### config.mk
export PLATFORM = ihp-sg13g2
export DESIGN_NAME = product_accumulator
export DESIGN_NICKNAME = d
export VERILOG_FILES = /design/src/rtl/product_accumulator.sv
export SDC_FILE = /design/constraint.sdc
export NUM_CORES = 1
export LEC_CHECK = 0
export ABC_AREA = 1
export BUFFER_PORTS_ARGS = -buffer_cell sg13g2_buf_2
export CAP_MARGIN = 10
export CORE_UTILIZATION = 47
export CTS_CLUSTER_DIAMETER = 30
export CTS_CLUSTER_SIZE = 4
export DETAILED_ROUTE_END_ITERATION = 12
export PLACE_DENSITY = 0.66
export SKIP_LAST_GASP = 1
export SYNTH_ARGS = -nofsm -noshare
export SYNTH_HDL_FRONTEND = slang
export SYNTH_SLANG_ARGS = --single-unit
### constraint.sdc
create_clock -name clk -period 2.65 [get_ports clk]
set_clock_uncertainty 0.15 [all_clocks]
set_input_delay 0.265 -clock clk [delete_from_list [all_inputs] [get_ports clk]]
set_output_delay 0.265 -clock clk [all_outputs]
set_load 0.02 [all_outputs]
### src/rtl/product_accumulator.sv
// Product accumulator: sums a run of signed products from an upstream multiplier stage
// into a saturating accumulator, then holds the result until the consumer takes it.
//
// Ports:
//   clk        - clock, rising edge
//   rst_n      - asynchronous active-low reset
//   start      - begin a new run (honoured only in idle)
//   len        - number of products in the run, sampled at an accepted start
//   prod_valid - upstream product valid
//   prod       - signed product, PROD_W bits
//   prod_ready - block accepts a product this cycle
//   acc_out    - signed accumulator register, qualified by acc_valid
//   acc_valid  - result valid (hold state)
//   acc_ready  - downstream accepts the result
//   sat_flag   - a clamp occurred in the current or last run (sticky until next start)
//   busy       - run in progress or result pending
module product_accumulator #(
  parameter int unsigned PROD_W = 8,
  parameter int unsigned ACC_W  = 16,
  parameter int unsigned CNT_W  = 8
) (
  input  logic              clk,
  input  logic              rst_n,
  input  logic              start,
  input  logic [CNT_W-1:0]  len,
  input  logic              prod_valid,
  input  logic [PROD_W-1:0] prod,
  output logic              prod_ready,
  output logic [ACC_W-1:0]  acc_out,
  output logic              acc_valid,
  input  logic              acc_ready,
  output logic              sat_flag,
  output logic              busy
);

  typedef enum logic [1:0] {StIdle, StAccum, StHold} state_e;

  localparam int unsigned ExtW = ACC_W + 1 - PROD_W;
  localparam logic [ACC_W-1:0] AccMax = {1'b0, {(ACC_W-1){1'b1}}};
  localparam logic [ACC_W-1:0] AccMin = {1'b1, {(ACC_W-1){1'b0}}};

  state_e           state_q, state_d;
  logic [ACC_W-1:0] acc_q, acc_d;
  logic [CNT_W-1:0] cnt_q, cnt_d;
  logic             sat_q, sat_d;

  logic [ACC_W:0]   sum_wide;
  logic [ACC_W-1:0] sum_sat;
  logic             clamp;

  // One guard bit is enough: both operands fit in ACC_W signed bits, so the sum cannot
  // wrap at ACC_W+1. Overflow shows up as the guard bit disagreeing with the ACC_W sign.
  always_comb begin
    sum_wide = {acc_q[ACC_W-1], acc_q} + {{ExtW{prod[PROD_W-1]}}, prod};
    clamp    = sum_wide[ACC_W] != sum_wide[ACC_W-1];
    if (!clamp) begin
      sum_sat = sum_wide[ACC_W-1:0];
    end else if (sum_wide[ACC_W]) begin
      sum_sat = AccMin;
    end else begin
      sum_sat = AccMax;
    end
  end

  always_comb begin
    state_d = state_q;
    acc_d   = acc_q;
    cnt_d   = cnt_q;
    sat_d   = sat_q;
    unique case (state_q)
      StIdle: begin
        if (start) begin
          acc_d   = '0;
          sat_d   = 1'b0;
          cnt_d   = len;
          // A zero-length run goes straight to presenting a zero result.
          state_d = (len != '0) ? StAccum : StHold;
        end
      end
      StAccum: begin
        if (prod_valid) begin
          acc_d = sum_sat;
          sat_d = sat_q | clamp;
          cnt_d = cnt_q - CNT_W'(1);
          if (cnt_q == CNT_W'(1)) begin
            state_d = StHold;
          end
        end
      end
      StHold: begin
        if (acc_ready) begin
          state_d = StIdle;
        end
      end
      default: state_d = StIdle;
    endcase
  end

  always_ff @(posedge clk or negedge rst_n) begin
    if (!rst_n) begin
      state_q <= StIdle;
      acc_q   <= '0;
      cnt_q   <= '0;
      sat_q   <= 1'b0;
    end else begin
      state_q <= state_d;
      acc_q   <= acc_d;
      cnt_q   <= cnt_d;
      sat_q   <= sat_d;
    end
  end

  // Outputs come only from registers and state decode.
  assign prod_ready = (state_q == StAccum);
  assign acc_valid  = (state_q == StHold);
  assign busy       = (state_q != StIdle);
  assign acc_out    = acc_q;
  assign sat_flag   = sat_q;

endmodule

* Word-level counts from Yosys, hierarchy flattened
Cells that the tools add are included.
** Operators by class
- Add/subtract/negate cells :: 2
- Equality and inequality tests :: 8
- Muxes and demuxes :: 17
- Bitwise logic cells :: 1
- Reduce and logical (&&, ||, !) cells :: 6
** Operators by type and width (count)
- $mux W16 :: 4
- $pmux W16 S2 :: 1
- $add A16 B8 Y17 :: 1
- $mux W8 :: 2
- $pmux W8 S2 :: 1
- $mux W2 :: 5
- $eq A8 B1 Y1 const B :: 1
- $reduce_bool A8 Y1 :: 1
- $sub A8 B1 Y8 const B :: 1
- $pmux W2 S3 :: 1
- $ne A2 B1 Y1 const B :: 2
- $ne A2 B2 Y1 const B :: 2
- $reduce_and A4 Y1 :: 1
- $reduce_bool A2 Y1 :: 2
- $reduce_and A3 Y1 :: 1
- $eq A2 B1 Y1 const B :: 1
- $eq A2 B2 Y1 const B :: 1
- $logic_not A2 Y1 :: 1
- $mux W1 :: 2
- $pmux W1 S2 :: 1
- $ne A1 B1 Y1 :: 1
- $or A1 B1 Y1 :: 1
** Word-level totals
- Bits in registers :: 27
- Input bits :: 21
- Logic and storage cells :: 38

* Logic depth before layout (Yosys ltp)
Gate-level depths: netlist (run 1).
- Depth in word-level cells :: 5
- Gate-level depth with buffers :: 22

* Worst setup path before layout (run 1)
No wires, ideal clock.
- Path kind :: flip-flop to flip-flop
- From :: register acc_q[0] (netlist: acc_out[0])
- To :: register acc_q[8] (netlist: acc_out[8])
- Arrival :: 1.681 ns
- Data required time :: 2.383 ns
- Path slack :: 0.701 ns
- Cell stages (with the launch flop) :: 23
- Path buffers :: 2
- Clock period less this slack :: 1.949 ns
- Cell sequence :: dfrbpq_1 nand2_2 o21ai_1 nand2_2 nand3_1 nand3_1 nand2_2 nand2_2 nand2b_2 nand4_1 nand2_1 nand3_1 nand2_2 nand3_1 nand2_2 nand3_1 nand3_1 buf_8 buf_8 nand2_2 nand2_2 nand2_2 nand2_2
** On the way
- Longest elaborated chain between the ends :: 5
- Elaborated cells on any way between the ends :: 6
- Those cells by class :: 1 x add/sub; 1 x eq/ne; 4 x mux
** Ends and longest elaborated chain
- start: declaration :: line 43 : logic [ACC_W-1:0] acc_q, acc_d;
- start signal: assignment :: line 102 : acc_q <= '0;
- start signal: assignment :: line 107 : acc_q <= acc_d;
- $add A16 B8 Y17 * :: line 54 : sum_wide = {acc_q[ACC_W-1], acc_q} + {{ExtW{prod[PROD_W-1]}}, prod};
- $mux W16 or $ne A1 B1 Y1 (tied branches) :: line 58, 55
- $mux W16 * :: line 56 : if (!clamp) begin
- $mux W16 * :: line 81 : if (prod_valid) begin
- $pmux W16 S2 * :: line 70 : unique case (state_q)
Every way passes the cells marked *; elsewhere a longest branch is shown, timed or not. The select of a mux whose other input is x is not followed.
A chain may end at the register's enable or synchronous reset.

* Worst setup path after layout (run 1)
- From :: register acc_q[0] (netlist: acc_out[0])
- To :: register acc_q[7] (netlist: acc_out[7])
Same word-level chain as after synthesis.

==> flow_summary.ini, run 1 <==
[run_status]
status = finished clean

[route]
viasPerCell = 5.32
wl_per_cell_um = 18.5
drtPass1Iterations = 4
wl_metal3_mm = 2.83
initialDrtViolationCount = 82
drc_errors = 0
vias = 1839
wl_metal4_um = 23
ant_nets = 0
highest_layer = Metal4
wl_metal2_mm = 3.54
routed_wl_mm = 6.39

[clock_network]
cts_tree = built
cts_buffer_depth = 2
postCtsHoldBufs = 0
cts-root-buf = buf_4
post_cts.repair.setup_buffers = 0
numClockSinks = 27
clk_pin_slew_ps = 50
numCtsBuffers = 5
cts_max_level = 2
cts_resized = 0
insertion_delay_ps = 200

[synth]
syn_nets = 310
synth-main-ff-cell = dfrbpq_1
yosysTopAreaCell = dfrbpq_1
synthDistinctLibCells = 24
synth_warnings = 1
syn_area_mm2 = 0.00372
synth_seq_cells = 27
netlist_top_cells_count = nand2_1 (85), nand2_2 (47), dfrbpq_1 (27)
netlist_instances = 289
synth_area_leaders = dfrbpq_1 (36%), nand2_1 (17%), nand2_2 (14%), xor2_1 (6.6%), o21ai_1 (5.6%)
ys_seq_area_share_pct = 35.6
yosys.area.top_type_share_pct = 35.6
yosysMostFrequentCell = nand2_1
avgSynthCellArea_um2 = 12.9

[critical_path]
r2r_start = acc_out[0]$_DFFE_PN0P_
r2r-end = acc_out[7]$_DFFE_PN0P_
required_ps = 2580
critical_path.max_fanout = 5
rrSetupSlack_ps = 460
r2r_cells = 21
cp-end-kind = flop
startpoint_type = flop
critical_path_class = flop to flop
cp.arrival_ps = 2120
startpoint = acc_out[0]$_DFFE_PN0P_

[worst_hold_path]
hold_class = input port to flop
hold_path_end = state_q[1]$_DFFE_PN0P_
min_from = acc_ready
holdPathStages = 4

[placed_design]
io_buffers = 40
gp_congestion = 0.491
hpwlAfterDp_mm = 5.31
dp_cells = 340

[power]
pwr_density_cell_mw_per_mm2 = 496
power_leakage_uw = 0.237
max-vdd-ir-drop_uv = 8000

[cells_and_area]
finish.net_count = 368
drive_above_1_share_pct = 27.2
fin_cells = 346
syn_to_final_growth_pct = 12.4
num_antenna_cells = 0

[global_routing]
grt_max_degree = 9
grtUsageTotal_pct = 5.93
grt-ovfl-total = 0
grt_pass1_vias = 1951
grt_pass1_wl_mm = 10.8
antenna_found_initial = 0

[timing]
fmaxAchievable_mhz = 457
drv_fanout = 0
slew_headroom_pct = 91.2
fin_tns_setup_ps = 0
final-hold-violation-count = 0
report.final.setup_viol = 0
fin_crit_sh_pct = 82.5
drv_slew = 0
hold-worst-slack_ps = 123
grt_setup_unrepaired = no
worst_pin_slew_ps = 221
fin_crit_ps = 2190

[floorplan]
die_height_um = 124
fp-row-count = 23
die-area_mm2 = 0.0154
die_w_um = 124
ios = 41
core-area_mm2 = 0.00768
start_util_pct = 48.4
nWellTaps = 0

[run]
cap_violations = 0
==> layout make-up <==
class / count / area (µm²)
fill: 462 / 3500
multi-input combinational: 229 / 2140
sequential: 27 / 1320
timing repair buffer: 59 / 503
inverter: 25 / 136
clock buffer: 5 / 72.6
clock inverter: 1 / 5.44
==> per-layer routing <==
| metal | GRT usage, % | vias to the layer above |
|---|---|---|
| Metal4 | 0 | 0 |
| Metal2 | 14.7 | 782 |
| Metal3 | 9.63 | 11 |
| Metal5 | 0 | - |
| Metal1 | - | 1046 |
==> report_power, final <==
group | switching, µW | internal (µW) | total, µW
clock network | 86.5 | 71.0 | 158
registers | 110 | 799 | 909
logic | 596 | 409 | 1010
total | 793 | 1280 | 2070
==> critical path: stages (launching register included) <==
cell	delay, ps
dfrbpq_1	220
nand2_2	80
o21ai_1	160
nand2_2	80
nand3_1	60
nand3_1	100
nand2_2	70
nand2_2	60
nand2b_2	40
nand4_1	80
nand2_1	70
nand3_1	90
nand2_2	60
nand3_1	90
nand2_2	60
nand3_1	90
nand3_1	140
buf_1	180
nand2_2	80
nand2_2	40
nand2_2	50
nand2_2	30
==> flip-flops by register name (all words and copies together), names as in the netlist <==
register	flops
state_q	2
acc_out	16
sat_flag	1
cnt_q	8
==> through the flow <==
step / worst slack [ps] / util [%] / cell area [µm²] / power [µW]
3_3_place_gp: 452 / 53.4 / 4100 / 1920
5_1_grt: 229 / 54.4 / 4180 / 2250
4_1_cts: 480 / 54.4 / 4180 / 2090
3_5_place_dp: 407 / 53.4 / 4100 / 1930
6_report: 464 / 54.4 / 4180 / 2070
2_1_floorplan: 701 / - / 3720 / 1680
==> cells by family after synthesis <==
family	share of synthesized area, %
simple gates	40.0
xor+xnor	8.98
buf+inv	6.83
flops	35.6
compound gates	8.64
==> cells in the final DEF (no fill, tap or decap), types with 7 or more instances in the layout <==
| master | instances |
|---|---|
| xor2_1 | 17 |
| inv_1 | 26 |
| dfrbpq_1 | 27 |
| buf_2 | 41 |
| a21oi_1 | 7 |
| buf_1 | 18 |
| nand2_2 | 47 |
| nand2_1 | 85 |
| o21ai_1 | 23 |
| nand3_1 | 11 |
| nor2_1 | 12 |
==> worst max path at each step <==
stage                     slack, ps  cells past startpoint                      to
final                           460                     21  acc_out[7]$_DFFE_PN0P_
after detailed placement        410                     22  acc_out[7]$_DFFE_PN0P_
after CTS                       480                     21  acc_out[7]$_DFFE_PN0P_
after floorplan                 700                     22  acc_out[8]$_DFFE_PN0P_
after global placement          450                     22  acc_out[7]$_DFFE_PN0P_
after global routing            230                     21  acc_out[7]$_DFFE_PN0P_
Note: power is estimated with default switching activity, not from simulation.
==> inputs of run 2 (changes only) <==
--- a/config.mk
+++ b/config.mk
@@ -5,14 +5,14 @@
 export SDC_FILE = /design/constraint.sdc
 export NUM_CORES = 1
 export LEC_CHECK = 0
-export ABC_AREA = 1
+export ABC_AREA = 0
 export BUFFER_PORTS_ARGS = -buffer_cell sg13g2_buf_2
 export CAP_MARGIN = 10
 export CORE_UTILIZATION = 47
 export CTS_CLUSTER_DIAMETER = 30
 export CTS_CLUSTER_SIZE = 4
 export DETAILED_ROUTE_END_ITERATION = 12
-export PLACE_DENSITY = 0.66
+export PLACE_DENSITY = 0.65
 export SKIP_LAST_GASP = 1
 export SYNTH_ARGS = -nofsm -noshare
 export SYNTH_HDL_FRONTEND = slang
==> constraint.sdc (replaced) <==
create_clock -name clk -period 2.14 [get_ports clk]
set_clock_uncertainty 0.15 [all_clocks]
set_input_delay 0.214 -clock clk [delete_from_list [all_inputs] [get_ports clk]]
set_output_delay 0.214 -clock clk [all_outputs]
set_load 0.02 [all_outputs]
==> flow_summary.ini, run 2 <==
[timing]
worst_pin_slew_ps = 347
report.final.setup_viol = 0
fin_tns_setup_ps = 0
final-hold-violation-count = 0
slew_headroom_pct = 86.2
fin_crit_sh_pct = 83.9
fmaxAchievable_mhz = 557
grt_setup_unrepaired = no
drv_fanout = 0
fin_crit_ps = 1800
hold-worst-slack_ps = 33.0
drv_slew = 0

[critical_path]
cp-end-kind = flop
rrSetupSlack_ps = 340
critical_path.max_fanout = 7
cp.arrival_ps = 1720
r2r-end = acc_out[10]$_DFFE_PN0P_
r2r_cells = 8
startpoint_type = flop
crit_path_end = acc_out[10]$_DFFE_PN0P_
required_ps = 2070
r2r_start = acc_out[1]$_DFFE_PN0P_
critical_path_class = flop to flop
startpoint = acc_out[1]$_DFFE_PN0P_

[power]
pwr-share-clk_pct = 8.3
sequentialPowerShare_pct = 46.4
switchingPower_uw = 895
internal_power_uw = 1500
max-vdd-ir-drop_uv = 2360
pwr-share-comb_pct = 45.3
pwr_density_cell_mw_per_mm2 = 539
power_leakage_uw = 0.255
switching_share_pct = 37.3

[route]
drc_errors = 0
vias = 2282
routed_wl_mm = 8.31
initialDrtViolationCount = 107
wl_per_cell_um = 23.6
wl_metal2_mm = 4.48
wl_metal4_um = 293
drtPass1Iterations = 4
ant_nets = 0
viasPerCell = 6.48
wl_metal3_mm = 3.51

[floorplan]
die_w_um = 128
die_height_um = 128
nWellTaps = 0
ios = 41
core-area_mm2 = 0.00836
die-area_mm2 = 0.0163
start_util_pct = 48.3
fp-row-count = 24

[placed_design]
hpwlAfterDp_mm = 6.59
dp_cells = 346
io_buffers = 40
gp_congestion = 0.476

[cells_and_area]
num_antenna_cells = 0
syn_to_final_growth_pct = 10.1
drive_above_1_share_pct = 16.8
final_cell_mix = buf_2 (42), nand2_1 (32), o21ai_1 (31)
fin_cells = 352
final_common_cell = buf_2
finish.net_count = 374
largest_register_ffs = 16

[clock_network]
cts_resized = 0
insertion_delay_ps = 200
cts-root-buf = buf_4
cts_tree = built
cts_max_level = 2
numClockSinks = 27
cts_buffer_depth = 2
numCtsBuffers = 5
postCtsHoldBufs = 0
clk_pin_slew_ps = 50
post_cts.repair.setup_buffers = 0

[synth]
yosysTopAreaCell = dfrbpq_1
synthDistinctLibCells = 36
netlist_top_cells_count = nand2_1 (32), o21ai_1 (31), dfrbpq_1 (27)
yosysMostFrequentCell = nand2_1
syn_area_mm2 = 0.00404
ys_seq_area_share_pct = 32.7
yosys.area.top_type_share_pct = 32.7
synth_area_leaders = dfrbpq_1 (33%), o21ai_1 (7.0%), a21oi_1 (5.8%), nand2_1 (5.7%), nand3_1 (4.0%)
syn_nets = 323
avgSynthCellArea_um2 = 13.4
synth_seq_cells = 27
synth_warnings = 1
netlist_instances = 302
synth-main-ff-cell = dfrbpq_1

[run_status]
status = finished clean

[global_routing]
grt_max_degree = 9
grtUsageTotal_pct = 7.16
grt-ovfl-total = 0
grt_pass1_wl_mm = 13.6
antenna_found_initial = 0
grt_pass1_vias = 2286

[run]
cap_violations = 0

[worst_hold_path]
hold_class = input port to flop
-- run 2: cell types whose count changed after synthesis, moves of 10 or more --
cell / delta
xor2_1: -12
a21oi_1: +19
a21o_1: +10
nand2_2: -45
nand2_1: -53
nor3_1: +10
-- run 2: cell type report --
cell class / count / area [µm²]
inverters: 20 / 109
multi-input cells: 241 / 2440
clock inverters: 1 / 5.44
flip-flops and latches: 27 / 1320
clock buffers: 5 / 72.6
repair buffers: 58 / 497
fillers: 529 / 3910
-- run 2: how the worst min path moves through the flow --
stage	slack, ps	endpoint	startpoint	cells past startpoint
after floorplan	120	cnt_q[3]$_DFFE_PN0P_	cnt_q[3]$_DFFE_PN0P_	2
after global placement	140	cnt_q[3]$_DFFE_PN0P_	cnt_q[3]$_DFFE_PN0P_	2
after detailed placement	150	cnt_q[3]$_DFFE_PN0P_	cnt_q[3]$_DFFE_PN0P_	2
after CTS	30	sat_flag$_DFFE_PN0P_	start	2
after global routing	30	sat_flag$_DFFE_PN0P_	start	2
final	30	sat_flag$_DFFE_PN0P_	start	2
-- run 2: metal layers --
metal   track usage (%)  vias to the layer above  part of all wire (%)
Metal1                -                     1193                     -
Metal3             10.7                       54                    42
Metal4                0                        2                   3.5
Metal5                0                        -                  0.26
Metal2             19.0                     1033                    54
-- run 2: kinds of logic after synthesis --
| family | Yosys count | share of synthesized area [%] |
|---|---|---|
| mux | 6 | 2.78 |
| compound gates | 85 | 21.6 |
| buf+inv | 34 | 6.87 |
| simple gates | 136 | 30.9 |
| xor+xnor | 14 | 5.03 |
| flops | 27 | 32.7 |
-- run 2: critical path, stage by stage, from the launching register on --
cell	delay, ps
dfrbpq_1	250
a22oi_1	90
or4_1	260
a21o_2	190
nand3_1	100
and3_2	220
buf_1	150
nand2_1	170
nand3_1	90
-- run 2: power by group through the flow --
stage	clock [µW]	combinational, µW	sequential, µW
floorplan	0	759	1140
global placement	0	1080	1120
detailed placement	0	1090	1120
CTS	206	1100	1110
global route	223	1220	1140
finish	199	1090	1110
-- run 2: per-stage QoR --
stage	total power (µW)	cell area [µm²]	worst slack, ps	util [%]
5_1_grt	2580	4450	219	53.2
3_5_place_dp	2210	4370	311	52.3
2_1_floorplan	1900	4040	641	-
4_1_cts	2410	4450	337	53.2
3_3_place_gp	2200	4370	375	52.3
6_report	2400	4450	344	53.2
==> inputs of run 3 (changes only) <==
--- a/config.mk
+++ b/config.mk
@@ -5,14 +5,14 @@
 export SDC_FILE = /design/constraint.sdc
 export NUM_CORES = 1
 export LEC_CHECK = 0
-export ABC_AREA = 0
+export ABC_AREA = 1
 export BUFFER_PORTS_ARGS = -buffer_cell sg13g2_buf_2
 export CAP_MARGIN = 10
 export CORE_UTILIZATION = 47
 export CTS_CLUSTER_DIAMETER = 30
 export CTS_CLUSTER_SIZE = 4
 export DETAILED_ROUTE_END_ITERATION = 12
-export PLACE_DENSITY = 0.65
+export PLACE_DENSITY = 0.66
 export SKIP_LAST_GASP = 1
 export SYNTH_ARGS = -nofsm -noshare
 export SYNTH_HDL_FRONTEND = slang
==> constraint.sdc (replaced) <==
create_clock -name clk -period 1.9 [get_ports clk]
set_clock_uncertainty 0.15 [all_clocks]
set_input_delay 0.19 -clock clk [delete_from_list [all_inputs] [get_ports clk]]
set_output_delay 0.19 -clock clk [all_outputs]
set_load 0.02 [all_outputs]
==> flow_summary.ini, run 3 (same netlist as run 1, synthesis figures left out) <==
[power]
max-vdd-ir-drop_uv = 7860
pwr_density_cell_mw_per_mm2 = 675
power_leakage_uw = 0.217

[cells_and_area]
fin_cells = 389
finish.net_count = 409
final_common_cell = nand2_1
final_cell_mix = nand2_1 (75), nand2_2 (57), buf_1 (53)
largest_register_ffs = 16
drive_above_1_share_pct = 29.8
num_antenna_cells = 0
syn_to_final_growth_pct = 23.6

[placed_design]
gp_congestion = 0.495
hpwlAfterDp_mm = 5.38
pre_cts_ws_ps = -87.7
io_buffers = 40
dp_cells = 356

[floorplan]
die-area_mm2 = 0.0154
nWellTaps = 0
die_w_um = 124
start_util_pct = 48.4
ios = 41
core-area_mm2 = 0.00768
fp-row-count = 23
die_height_um = 124

[timing]
worst_pin_slew_ps = 424
fin_crit_sh_pct = 105
slew_headroom_pct = 83.1
fin_crit_ps = 2000
report.final.setup_viol = 17
grt_setup_unrepaired = yes
setup_ws_ps = -97.1
fmaxAchievable_mhz = 501
drv_fanout = 0
final-hold-violation-count = 0
hold-worst-slack_ps = 52.6
drv_slew = 0

[run_status]
status = complete, but fails checks
failed_checks = negative setup slack

[critical_path]
critical_path_class = flop to flop
critical_path.max_fanout = 3
r2r_cells = 24
startpoint_type = flop
cp-end-kind = flop
cp.arrival_ps = 1930
required_ps = 1830

[clock_network]
clk_pin_slew_ps = 50
cts_max_level = 2
postCtsHoldBufs = 0
cts-root-buf = buf_4
cts_tree = built
numClockSinks = 27
insertion_delay_ps = 200
cts_buffer_depth = 2
numCtsBuffers = 5

[global_routing]
grtUsageTotal_pct = 6.43
grt_max_degree = 9
grt_pass1_wl_mm = 11.5
grt_pass1_vias = 2043
antenna_found_initial = 0
grt-ovfl-total = 0

[route]
drc_errors = 0
ant_nets = 0
routed_wl_mm = 7.05
wl_per_cell_um = 18.1
viasPerCell = 5.11
initialDrtViolationCount = 105
drtPass1Iterations = 4
vias = 1988

[run]
cap_violations = 0

[worst_hold_path]
hold_class = input port to asynchronous set/reset pin
## run 3: changes by cell type in the layout (fill, tap and decap cells not counted), moves of 7 or more
cell and delta:
nand2_2 +55, nand2_1 +43, buf_1 +37, a21oi_1 -19, xor2_1 +12, a21o_1 -10
nor2_1 -10, nor3_1 -10, and2_1 -8, o21ai_1 -8, nand3_1 -7
## run 3: cell type report
type                            count  area, µm²
Timing Repair Buffer              100        858
Clock buffer                        7       87.1
Inverter                           25        136
Fill cell                         438       3080
Clock inverter                      1       5.44
Multi-Input combinational cell    229       2180
Sequential cell                    27       1330
## run 3: worst paths after layout
| check | end | slack, ps | startpoint |
|---|---|---|---|
| hold reg to reg | sat_flag$_DFFE_PN0P_ | 140 | sat_flag$_DFFE_PN0P_ |
| max in group asynchronous | acc_out[5]$_DFFE_PN0P_ | 1130 | rst_n |
| setup reg to reg | acc_out[3]$_DFFE_PN0P_ | -100 | acc_out[1]$_DFFE_PN0P_ |
| min in group clk | state_q[1]$_DFFE_PN0P_ | 50 | acc_ready |
| setup / recovery | acc_out[3]$_DFFE_PN0P_ | -100 | acc_out[1]$_DFFE_PN0P_ |
| hold / removal | state_q[0]$_DFFE_PN0P_ | 50 | rst_n |
## run 3: stage by stage
step	total power, µW	utilization, %	cell area (µm²)	TNS, ps
after floorplan	2340	-	3720	0
after global placement	2740	55.6	4270	-332
after detailed placement	2760	55.6	4270	-1050
after CTS	3080	59.5	4570	-368
after global routing	3350	59.9	4600	-4110
final	3100	59.9	4600	-799
## run 3: routing by layer
layer	vias to the layer above	routed length, µm	global-route usage, %
Metal4	0	106	0
Metal3	22	2920	9.38
Metal5	-	0	0
Metal1	1126	-	-
Metal2	840	4020	17.4
## run 3: critical path, cell delays in order, from the launching register on
cell and delay (ps):
dfrbpq_2 200, nor2_2 40, o21ai_1 140, nand2_2 80
buf_1 70, buf_1 60, buf_1 60, buf_1 60
buf_1 60, buf_1 70, buf_1 70, buf_1 60
buf_1 60, buf_1 60, buf_1 60, buf_1 60
buf_1 70, buf_1 60, buf_1 70, nand2_2 40
xnor2_1 90, nand2_1 60, nand2_1 30, nand2_1 50
nand2_1 40
## run 3: what timing repair did
action,4_1_cts,5_1_grt
setup buffers,24,2
gates resized for setup,7,7
pin swaps,5,7
endpoints found under the setup margin,16,17
## run 3: power by group
part           switching (µW)  internal, µW
sequential                142          1120
clock                     127           111
combinational             907           694
